===== src/rtl/parity_frame_tx_if.sv =====
// rtl/parity_frame_tx_if.sv - word handshake between the parity generator and the frame transmitter
// Ports (signals):
//   din[8:0]   {data[7:0], even-parity bit}
//   din_valid  producer has a word
//   din_ready  transmitter can take a word this cycle
// Modports: master = producer, slave = transmitter.
interface parity_frame_tx_if;
    logic [8:0] din;
    logic       din_valid;
    logic       din_ready;

    modport master (output din, output din_valid, input din_ready);
    modport slave  (input din, input din_valid, output din_ready);
endinterface


===== src/rtl/parity_frame_tx.sv =====
// rtl/parity_frame_tx.sv - framed serial transmitter for 9-bit {data, parity} words
// Ports:
//   clk         system clock, rising edge
//   rst_n       asynchronous active-low reset
//   s           word handshake (slave side): din, din_valid, din_ready
//   tx          serial line, idle high: start, data LSB-first, parity, stop
//   busy        frame in progress
//   frame_done  one-cycle pulse on the first idle cycle after the stop bit
//   parity_err  one-cycle pulse after accepting a word whose parity bit is not even parity
module parity_frame_tx #(
    parameter int CLKS_PER_BIT = 16
) (
    input  logic                  clk,
    input  logic                  rst_n,
    parity_frame_tx_if.slave      s,
    output logic                  tx,
    output logic                  busy,
    output logic                  frame_done,
    output logic                  parity_err
);
    localparam int CW = (CLKS_PER_BIT > 1) ? $clog2(CLKS_PER_BIT) : 1;
    localparam logic [CW-1:0] LAST = CW'(CLKS_PER_BIT - 1);

    typedef enum logic [2:0] {IDLE, START, DATA, PARITY, STOP} state_t;

    state_t        state, state_nx;
    logic [CW-1:0] baud_cnt, baud_nx;
    logic [2:0]    bit_idx, idx_nx;
    logic [8:0]    shreg, sh_nx;
    logic          tx_nx, done_nx, perr_nx;
    logic          bit_end, xfer;

    assign s.din_ready = (state == IDLE);
    assign xfer        = s.din_valid && s.din_ready;
    assign bit_end     = (baud_cnt == LAST);
    assign busy        = (state != IDLE);

    always_ff @(posedge clk or negedge rst_n) begin
        if (!rst_n) begin
            state      <= IDLE;
            baud_cnt   <= '0;
            bit_idx    <= '0;
            shreg      <= '0;
            tx         <= 1'b1;
            frame_done <= 1'b0;
            parity_err <= 1'b0;
        end else begin
            state      <= state_nx;
            baud_cnt   <= baud_nx;
            bit_idx    <= idx_nx;
            shreg      <= sh_nx;
            tx         <= tx_nx;
            frame_done <= done_nx;
            parity_err <= perr_nx;
        end
    end

    // tx is computed one cycle ahead and registered, so the line only
    // changes on the same edge that starts the next bit.
    always_comb begin
        state_nx = state;
        baud_nx  = '0;
        idx_nx   = bit_idx;
        sh_nx    = shreg;
        tx_nx    = tx;
        done_nx  = 1'b0;
        perr_nx  = 1'b0;

        if (state != IDLE) begin
            baud_nx = bit_end ? '0 : baud_cnt + CW'(1);
        end

        case (state)
            IDLE: begin
                tx_nx = 1'b1;
                if (xfer) begin
                    state_nx = START;
                    sh_nx    = s.din;
                    tx_nx    = 1'b0;
                    perr_nx  = s.din[0] ^ (^s.din[8:1]);
                end
            end
            START: begin
                if (bit_end) begin
                    state_nx = DATA;
                    idx_nx   = 3'd0;
                    tx_nx    = shreg[1];
                end
            end
            DATA: begin
                // Data bits sit in shreg[8:1]; shifting right keeps the next
                // bit at shreg[2] while the parity bit stays in shreg[0].
                if (bit_end) begin
                    if (bit_idx == 3'd7) begin
                        state_nx = PARITY;
                        tx_nx    = shreg[0];
                    end else begin
                        idx_nx = bit_idx + 3'd1;
                        sh_nx  = {1'b0, shreg[8:2], shreg[0]};
                        tx_nx  = shreg[2];
                    end
                end
            end
            PARITY: begin
                if (bit_end) begin
                    state_nx = STOP;
                    tx_nx    = 1'b1;
                end
            end
            STOP: begin
                if (bit_end) begin
                    state_nx = IDLE;
                    done_nx  = 1'b1;
                end
            end
            default: begin
                state_nx = IDLE;
                tx_nx    = 1'b1;
            end
        endcase
    end
endmodule

===== src/flat_wrapper.sv =====
// flat-port wrapper written by rule: the top's interface ports become plain ports
module parity_frame_tx_flat 
#(
    parameter int CLKS_PER_BIT = 16
)
  (clk, rst_n, tx, busy, frame_done, parity_err, s_din, s_din_valid, s_din_ready);
  parity_frame_tx_if s_i ();
  input  logic clk;
  input  logic rst_n;
  output logic tx;
  output logic busy;
  output logic frame_done;
  output logic parity_err;
  input wire logic [$bits(s_i.din)-1:0] s_din;
  input wire logic [$bits(s_i.din_valid)-1:0] s_din_valid;
  output wire logic [$bits(s_i.din_ready)-1:0] s_din_ready;
  assign s_i.din = s_din;
  assign s_i.din_valid = s_din_valid;
  assign s_din_ready = s_i.din_ready;
  parity_frame_tx #(.CLKS_PER_BIT(CLKS_PER_BIT)) u_core (.clk(clk), .rst_n(rst_n), .s(s_i), .tx(tx), .busy(busy), .frame_done(frame_done), .parity_err(parity_err));
endmodule

===== config.mk =====
export PLATFORM = asap7
export DESIGN_NAME = parity_frame_tx_flat
export DESIGN_NICKNAME = d
export VERILOG_FILES = /design/src/rtl/parity_frame_tx_if.sv /design/src/rtl/parity_frame_tx.sv /design/src/flat_wrapper.sv
export SDC_FILE = /design/constraint.sdc
export NUM_CORES = 1
export LEC_CHECK = 0
export ABC_AREA = 1
export BUFFER_PORTS_ARGS = -buffer_cell BUFx2_ASAP7_75t_R
export CAP_MARGIN = 10
export CELL_PAD_IN_SITES_DETAIL_PLACEMENT = 1
export CELL_PAD_IN_SITES_GLOBAL_PLACEMENT = 2
export CORE_ASPECT_RATIO = 1.5
export CORE_UTILIZATION = 40
export CORNER = WC
export CTS_CLUSTER_SIZE = 40
export DETAILED_ROUTE_END_ITERATION = 10
export PLACE_DENSITY_LB_ADDON = 0.1
export SYNTH_ARGS = -nofsm -noshare
export SYNTH_HDL_FRONTEND = slang
export SYNTH_SLANG_ARGS = --single-unit

===== constraint.sdc =====
# times in ps, capacitances in fF
create_clock -name clk -period 1024 [get_ports clk]
set_input_delay 204.8 -clock clk [delete_from_list [all_inputs] [get_ports clk]]
set_output_delay 204.8 -clock clk [all_outputs]
set_load 2 [all_outputs]

==> impl_metrics.yaml, run 1 <==
critical_path:
  worst_ep_arrival_time_ps: 391
  cp-start-kind: "register"
  path_max_fanout: 7
  r2r_start: "u_core.state[0]"
  crit_chain: "INVx1 > NOR2x2 > INVx2 > BUFx2"
  cp_slowest_cell: "DFFASRHQNx1"
  r2r_slack_ps: 508
  cp_slowest_stage_delay_ps: 129
  end_kind: "output port"
  crit_type: "register to output port"
  r2r-end: "u_core.shreg[1]"
  reg2reg_depth: 7
  critPathRequiredTime_ps: 819
die:
  core.rowCount: 32
  core_um2: 51.32
  die_h_um: 10.99
  start_util_pct: 41.96
  die_w_um: 7.990
  ios: 17
  die_area_um2: 87.77
routing:
  dr.pass1.iters: 2
  viasPerCell: 5.286
  first_iter_violations: 14
  avgRoutedWirePerCell_um: 1.410
  ant_nets: 0
  drc: 0
  drt-total-wl_um: 375
  vias: 1406
grt:
  grt_pass1_vias: 1411
  grt_max_degree: 23
  grt_pass1_wl_um: 653
  grt_overflow: 0
  gr-usage-all-layers_pct: 5.703
final_layout:
  multi_input_area_um2: 11.31
  finalNonFillerCells: 266
  final_util_pct: 49.57
  fillerInstances: 392
  drive_above_1_share_pct: 23.27
  n_antenna_cell: 0
  design_area_um2: 25.44
  fin_nets: 215
  regArea_um2: 8.340
  area_growth_pct: 18.14
cts:
  cts_hold_buf: 0
  htreeDepth: 1
  post_cts_resize_count: 0
  cts_tree: "built"
  clock-sinks: 22
  clkTransAtPathRegs_ps: 62
  numCtsBuffers: 3
  cts_setup_buffers: 0
  cts-root-buf: "BUFx2"
  clockBufferDepth: 2
  clk_latency_ps: 72
run:
  maxCapViolations: 0
power:
  peakVddDrop_v: 0.0007915
  pwr_density_cell_mw_per_mm2: 4327
  p_leak_nw: 211.9
synthesis:
  synth_area_um2: 21.54
  synth_cell_types: 24
  synthCells: 164
  ys_seq_area_share_pct: 38.73
  ys.warnings.count: 1
  syn-mean-instance-area_um2: 0.1313
  ys_ff_latch: 22
placement:
  dpl-instance-area_um2: 25.15
  dpl.cell_count: 262
  io_buffers: 16
  gp_congestion: 0.5196
  hpwl_um: 319.4
sta:
  finalSetupViolCount: 0
  fmax_ghz: 1.678
  fin_worst_skew_ps: 6.856
  slew_headroom_pct: 32.53
  period_needed_ps: 595.8
  tightest_slew_ps: 215.9
  period_share_pct: 58.18
  fin_tns_setup_ps: 0
  drv_slew: 0
  grt_setup_unrepaired: "no"
  finalHoldViolations: 0
worst_hold_path:
  hp-start: "u_core.shreg[8]"
  hold_path.class: "register to register"
  hold_depth: 1
  min_to: "u_core.shreg[8]"
status:
  status: "complete, no violations"
[critical path: cells and delay by family, from the launching register on]
kind	cells	cell delay, ps
flops	1	129
buf+inv	3	139
simple gates	1	50
[routing by layer]
| layer | routed length (um) | track usage, % | vias to the layer above |
|---|---|---|---|
| M1 | - | - | 570 |
| M2 | 121 | 10.52 | 790 |
| M3 | 223 | 13.62 | 42 |
| M4 | 25 | 1.888 | 4 |
| M5 | 4 | 1.304 | 0 |
| M6 | 0 | 0 | 0 |
| M7 | 0 | 0 | - |
[how the worst max path moves through the flow]
| stage | from | to | slack (ps) | cells after the start |
|---|---|---|---|---|
| after floorplan | u_core.state[1] | busy | 565 | 3 |
| after global placement | u_core.state[1] | busy | 519 | 4 |
| after detailed placement | u_core.state[0] | u_core.shreg[1] | 507 | 7 |
| after CTS | u_core.state[1] | busy | 423 | 4 |
| after global routing | u_core.state[1] | busy | 406 | 4 |
| final | u_core.state[1] | busy | 428 | 4 |
[cell usage after synthesis]
library cell | instances | share of area (%)
AO21x1 | 9 | 3.7
XOR2x2 | 4 | 3.0
AND3x1 | 5 | 2.0
BUFx4f | 1 | 0.54
INVx3 | 2 | 0.68
BUFx6f | 1 | 0.68
INVx1 | 27 | 5.5
AOI21x1 | 6 | 3.2
NAND2x2 | 2 | 1.4
OAI21x1 | 26 | 14
NAND2x1 | 18 | 7.3
AND2x2 | 3 | 1.2
INVx2 | 3 | 0.81
NOR2x1 | 14 | 5.7
NAND3x1 | 1 | 0.74
BUFx2 | 1 | 0.34
OAI22x1 | 1 | 0.68
OR4x1 | 2 | 0.95
XNOR2x2 | 3 | 2.2
NOR2x2 | 4 | 2.7
OR3x1 | 2 | 0.81
TIEHIx1 | 1 | 0.20
OA21x2 | 6 | 2.8
DFFASRHQNx1 | 22 | 39
[layout by cell type, fill, tap and decap left out, drive strengths merged]
cell       synthesis  final
NAND3              1      1
INV               32     33
AO21               9      9
AND2               3      3
XOR2               4      4
OAI22              1      1
AND3               5      5
BUF                3     19
OA21               6      6
OR4                2      2
NOR2              18     18
OAI21             26     26
DFFASRHQN         22     22
AOI21              6      6
XNOR2              3      3
OR3                2      2
NAND2             20     20
TIEHI              1     22
[flip-flops by register name, summed over array words and instances, names as in the netlist]
name               count
u_core.baud_cnt        4
u_core.bit_idx         3
u_core.frame_done      1
u_core.parity_err      1
u_core.shreg           9
u_core.state           3
u_core.tx              1
[area by class of cell]
cell class                 count  share of cell area (%)
inverter                      32                   5.903
tie                           22                   3.782
timing repair buffer          16                   4.585
sequential                    22                   32.78
clock inverter                 1                  0.2865
tap                           64                   7.335
clock buffer                   3                  0.8596
multi-input combinational    106                   44.47
[power by group]
part	internal (mW)	total (mW)	switching, mW
sequential	0.0288	0.0350	0.00616
clock	0.00273	0.00919	0.00646
combinational	0.0248	0.0659	0.0410
total	0.0563	0.110	0.0536
[metrics by stage]
stage | power (mW) | worst slack, ps | hold slack (ps)
floorplan | 0.09501 | 565.4 | 80.11
global placement | 0.1008 | 519.5 | 85.43
detailed placement | 0.1023 | 507.3 | 83.48
CTS | 0.1113 | 423.1 | 83.90
global route | 0.1160 | 406.2 | 86.44
finish | 0.1101 | 428.2 | 83.82
[cells by family (layout without fill, tap and decap cells)]
family	after synthesis	count (layout)	share of synthesized area (%)
and+or+nand+nor	51	51	22.82
DFF	22	22	38.73
AOI/OAI and AO/OA	48	48	24.51
buffers and inverters	35	52	8.531
xor gates and xnor gates	7	7	5.213
other	1	22	0.2031
Note: power is estimated with default switching activity, not from simulation.
==> inputs of run 2 (changes only) <==
--- a/config.mk
+++ b/config.mk
@@ -11,7 +11,7 @@
 export CELL_PAD_IN_SITES_DETAIL_PLACEMENT = 1
 export CELL_PAD_IN_SITES_GLOBAL_PLACEMENT = 2
 export CORE_ASPECT_RATIO = 1.5
-export CORE_UTILIZATION = 40
+export CORE_UTILIZATION = 35
 export CORNER = WC
 export CTS_CLUSTER_SIZE = 40
 export DETAILED_ROUTE_END_ITERATION = 10
==> constraint.sdc (replaced) <==
# times in ps, capacitances in fF
create_clock -name clk -period 480 [get_ports clk]
set_input_delay 96 -clock clk [delete_from_list [all_inputs] [get_ports clk]]
set_output_delay 96 -clock clk [all_outputs]
set_load 2 [all_outputs]
==> impl_metrics.yaml, run 2 (same netlist as run 1, synthesis figures left out) <==
status:
  status: "complete, no violations"
critical_path:
  end_kind: "output port"
  crit_type: "register to output port"
  crit_path_end: "busy"
  r2r_start: "u_core.state[2]"
  r2r-end: "u_core.shreg[3]"
  path_max_fanout: 5
  r2r_slack_ps: 64
  startpoint: "u_core.state[2]"
  worst_ep_arrival_time_ps: 358
  critPathRequiredTime_ps: 384
  reg2reg_depth: 7
  cp-start-kind: "register"
final_layout:
  final_util_pct: 43.44
  most-common-layout-cells: "INVx1 (27), OAI21x1 (26), BUFx2 (25)"
  fin_nets: 221
  reg_top3: "u_core.shreg x9, u_core.baud_cnt x4"
  n_antenna_cell: 0
  largest_reg_flops: 9
  finalNonFillerCells: 278
  drive_above_1_share_pct: 25.48
  area_growth_pct: 21.46
  regMostFlops: "u_core.shreg"
  final_common_cell: "INVx1"
grt:
  grt_pass1_vias: 1551
  grt_overflow: 0
  gr-usage-all-layers_pct: 5.553
  grt_pass1_wl_um: 675
  grt_max_degree: 23
sta:
  tightest_slew_ps: 155.4
  slew_headroom_pct: 51.44
  fin_tns_setup_ps: 0
  drv_slew: 0
  finalSetupViolCount: 0
  finalHoldViolations: 0
  period_share_pct: 94.63
  period_needed_ps: 454.2
  hold_ws_ps: 36.51
  grt_setup_unrepaired: "no"
  fin_worst_skew_ps: 8.590
  fmax_ghz: 2.202
routing:
  maxUsedRoutingLayer: "M5"
  drt-total-wl_um: 398
  drc: 0
  dr_wl_m4_um: 21
  route.m3.wl_um: 236
  avgRoutedWirePerCell_um: 1.432
  viasPerCell: 5.151
  ant_nets: 0
  drt-m2-wl_um: 129
  dr.pass1.iters: 2
  first_iter_violations: 13
  vias: 1432
cts:
  clock-sinks: 22
  cts-root-buf: "BUFx2"
  cts_setup_buffers: 0
  clk_latency_ps: 73
  post_cts_resize_count: 0
  numCtsBuffers: 3
  htreeDepth: 1
  clockBufferDepth: 2
  cts_hold_buf: 0
  clkTransAtPathRegs_ps: 62
  cts_tree: "built"
power:
  p_leak_nw: 221.2
  peakVddDrop_v: 0.001941
  pwr_density_cell_mw_per_mm2: 9319
placement:
  gp_congestion: 0.5013
  hpwl_um: 339.7
  io_buffers: 16
  dpl.cell_count: 274
die:
  die_h_um: 11.61
  die_area_um2: 97.54
  core_um2: 60.22
  core.rowCount: 35
  start_util_pct: 35.76
  ios: 17
  die_w_um: 8.404
run:
  maxCapViolations: 0
worst_hold_path:
  hold_path.class: "input pin to async pin"
[run 2: changes by cell type in the layout (fill, tap and decap cells not counted)]
| cell | delta |
|---|---|
| BUFx2 | +6 |
| BUFx8 | +1 |
| INVx3 | -1 |
[run 2: layer usage]
metal	up-vias	track usage, %
M1	582	-
M2	798	9.622
M3	39	13.66
M4	13	1.567
M5	0	1.683
M6	0	0
M7	-	0
[run 2: worst max-delay path, cell delays in order, from the launching register on]
cell         delay (ps)
DFFASRHQNx1         127
NAND2x2              54
NOR2x2               36
INVx2                31
BUFx2                38
[run 2: power breakdown]
| group | internal, mW | switching [mW] | total [mW] |
|---|---|---|---|
| clock | 0.0105 | 0.0133 | 0.0238 |
| combinational | 0.0560 | 0.0908 | 0.147 |
| sequential | 0.0615 | 0.0114 | 0.0729 |
[run 2: how the worst min path moves through the flow]
stage / cells past startpoint / slack, ps / startpoint / to
2_1_floorplan: 0 / 53 / rst_n / u_core.tx
3_3_place_gp: 1 / 87 / u_core.shreg[8] / u_core.shreg[8]
3_5_place_dp: 1 / 86 / u_core.shreg[8] / u_core.shreg[8]
4_1_cts: 1 / 38 / rst_n / u_core.baud_cnt[0]
5_1_grt: 1 / 38 / rst_n / u_core.bit_idx[2]
6_report: 1 / 37 / rst_n / u_core.bit_idx[2]
[run 2: through the flow]
stage | power, mW | setup slack [ps] | instance area (um2)
final | 0.2438 | 25.80 | 26.16
after floorplan | 0.2025 | 89.06 | 22.45
after detailed placement | 0.2232 | 62.51 | 25.76
after CTS | 0.2467 | 21.40 | 26.16
after global routing | 0.2559 | 10.73 | 26.16
after global placement | 0.2211 | 71.05 | 25.76
[run 2: final cells by class]
cell class | count | area (um2)
fillers | 424 | 34.06
multi-input cells | 106 | 11.31
flip-flops and latches | 22 | 8.340
well taps | 70 | 2.041
repair buffers | 22 | 1.604
inverters | 32 | 1.502
tie cells | 22 | 0.9623
clock buffers | 4 | 0.3937
==> inputs of run 3 (changes only) <==
--- a/config.mk
+++ b/config.mk
@@ -5,13 +5,12 @@
 export SDC_FILE = /design/constraint.sdc
 export NUM_CORES = 1
 export LEC_CHECK = 0
-export ABC_AREA = 1
 export BUFFER_PORTS_ARGS = -buffer_cell BUFx2_ASAP7_75t_R
 export CAP_MARGIN = 10
 export CELL_PAD_IN_SITES_DETAIL_PLACEMENT = 1
 export CELL_PAD_IN_SITES_GLOBAL_PLACEMENT = 2
 export CORE_ASPECT_RATIO = 1.5
-export CORE_UTILIZATION = 35
+export CORE_UTILIZATION = 36
 export CORNER = WC
 export CTS_CLUSTER_SIZE = 40
 export DETAILED_ROUTE_END_ITERATION = 10
==> impl_metrics.yaml, run 3 <==
synthesis:
  synth_area_um2: 18.76
  synth_xor_area_share_pct: 8.547
  async_reset_ff_share_pct: 100.0
  yosysMostFrequentCell: "DFFASRHQNx1"
  ys_seq_area_share_pct: 44.44
  synth_cell_types: 26
  synthCells: 125
  ys_ff_latch: 22
  syn-mean-instance-area_um2: 0.1501
  yosys.area_share.simple_pct: 18.34
  synthTopCellsByCount: "DFFASRHQNx1 (22), NAND2x1 (12), AOI21x1 (10), XNOR2x2 (10), OA211x2 (9)"
  synthFlopType: "DFFASRHQNx1"
  synth_compound_area_share_pct: 19.97
  ys.warnings.count: 1
  synth_comb_area_leader: "compound AO/OA/AOI/OAI gates"
  yosys.area.top_type_share_pct: 44.44
  synthTopCellsByArea: "DFFASRHQNx1 (44%), XNOR2x2 (8.5%), AOI21x1 (6.2%)"
  yosysTopAreaCell: "DFFASRHQNx1"
  synth_fa_ha_area_share_pct: 0
die:
  ios: 17
  die_area_um2: 85.58
  core.rowCount: 32
  start_util_pct: 37.24
  die_h_um: 10.84
  die_w_um: 7.894
  core_um2: 50.39
sta:
  period_needed_ps: 458.7
  setup_ws_ps: 21.35
  grt_setup_unrepaired: "no"
  slew_headroom_pct: 53.16
  finalSetupViolCount: 0
  period_share_pct: 95.55
  finalHoldViolations: 0
  hold_ws_ps: 36.85
  drv_slew: 0
  fmax_ghz: 2.180
  fin_tns_setup_ps: 0
  fin_worst_skew_ps: 7.621
  tightest_slew_ps: 149.9
worst_hold_path:
  hold_path.class: "input pin to async pin"
final_layout:
  n_antenna_cell: 0
  largest_reg_flops: 9
  design_area_um2: 22.29
  final_util_pct: 44.24
  regMostFlops: "u_core.shreg"
  area_growth_pct: 18.81
  fin_nets: 174
  drive_above_1_share_pct: 33.13
  final_common_cell: "BUFx2"
  fillerInstances: 341
  most-common-layout-cells: "BUFx2 (26), DFFASRHQNx1 (22), TIEHIx1 (22)"
  finalNonFillerCells: 224
  reg_top3: "u_core.shreg x9, u_core.baud_cnt x4"
critical_path:
  critical_path.top_delay_family: "buffers and inverters"
  end_kind: "output port"
  critPathRequiredTime_ps: 384
  cp_slowest_stage_delay_ps: 106
  path_max_fanout: 7
  cp_slowest_cell: "DFFASRHQNx1"
  critPathBufInv: 4
  path_common_cell: "BUFx2"
  cp-start-kind: "register"
  crit_type: "register to output port"
  crit_chain: "BUFx2 > INVx1 > OR2x2 > INVx4 > BUFx2"
  worst_ep_arrival_time_ps: 363
cts:
  clk_latency_ps: 70
  clock-sinks: 22
  post_cts_resize_count: 0
  cts_hold_buf: 0
  htreeDepth: 1
  clockBufferDepth: 2
  cts_setup_buffers: 2
  cts-root-buf: "BUFx2"
  clkTransAtPathRegs_ps: 58
  cts_tree: "built"
  numCtsBuffers: 3
placement:
  dpl-instance-area_um2: 21.86
  hpwl_um: 266.3
  io_buffers: 16
  post-place-ws_ps: 49.95
  dpl.cell_count: 218
  gp_congestion: 0.5054
grt:
  gr-usage-all-layers_pct: 5.252
  grt_pass1_wl_um: 559
  grt_max_degree: 23
  grt_pass1_vias: 1161
  grt_overflow: 0
power:
  power.total_uw: 168.9
  pwr_density_cell_mw_per_mm2: 7576
  p_leak_nw: 198.6
  peakVddDrop_v: 0.002659
run:
  maxCapViolations: 0
routing:
  drc: 0
  drt-total-wl_um: 342
  ant_nets: 0
  viasPerCell: 5.330
  first_iter_violations: 14
  avgRoutedWirePerCell_um: 1.527
  dr.pass1.iters: 2
  vias: 1194
status:
  status: "complete, no violations"
-- run 3: cell count changes after synthesis, sizes merged, moves of 7 or more --
| cell | previous run | this run |
|---|---|---|
| XNOR2 | 3 | 10 |
| NAND2 | 20 | 12 |
| BUF | 3 | 12 |
| INV | 32 | 9 |
| OAI21 | 26 | 3 |
| NOR2 | 18 | 6 |
| OA211 | 0 | 9 |
-- run 3: layer usage --
layer	up-vias	global-route usage, %	share of wire, %	wire (um)
M6	0	0	0	0
M1	469	-	-	-
M5	0	1.491	2.3	8
M2	676	10.93	36	122
M3	38	11.29	55	189
M4	11	1.757	6.1	21
M7	-	0	0	0
-- run 3: cell type report --
| type | instances | area, um2 | area share [%] |
|---|---|---|---|
| tap | 64 | 1.866 | 8.371 |
| multi-input combinational | 81 | 8.792 | 39.44 |
| clock buffer | 3 | 0.2187 | 0.9810 |
| sequential | 22 | 8.340 | 37.41 |
| inverter | 9 | 0.4374 | 1.962 |
| tie | 22 | 0.9623 | 4.317 |
| timing repair buffer | 23 | 1.677 | 7.521 |
-- run 3: logic make-up (layout without fill, tap and decap cells) --
kind of cell / after synthesis / count (layout)
buf+inv: 21 / 35
compound gates: 33 / 33
flops: 22 / 22
xor+xnor: 10 / 10
other cells: 1 / 22
simple gates: 38 / 38
-- run 3: power breakdown --
group,leakage [nW],internal [mW],switching (mW)
Sequential,52.6,0.0638,0.0145
Combinational,143,0.0370,0.0359
Clock,2.83,0.00508,0.0124
-- run 3: worst paths after layout --
kind / startpoint / end / slack, ps / cells past startpoint
worst max register to register: u_core.state[0] / u_core.shreg[5] / 55 / 6
worst min register to register: u_core.shreg[1] / u_core.shreg[1] / 81 / 1
max in group asynchronous: rst_n / u_core.tx / 363 / 1
worst max-delay path: u_core.state[2] / s_din_ready / 21 / 5
worst min-delay path: rst_n / u_core.baud_cnt[0] / 37 / 1
min in group clk: s_din[0] / u_core.shreg[0] / 50 / 2
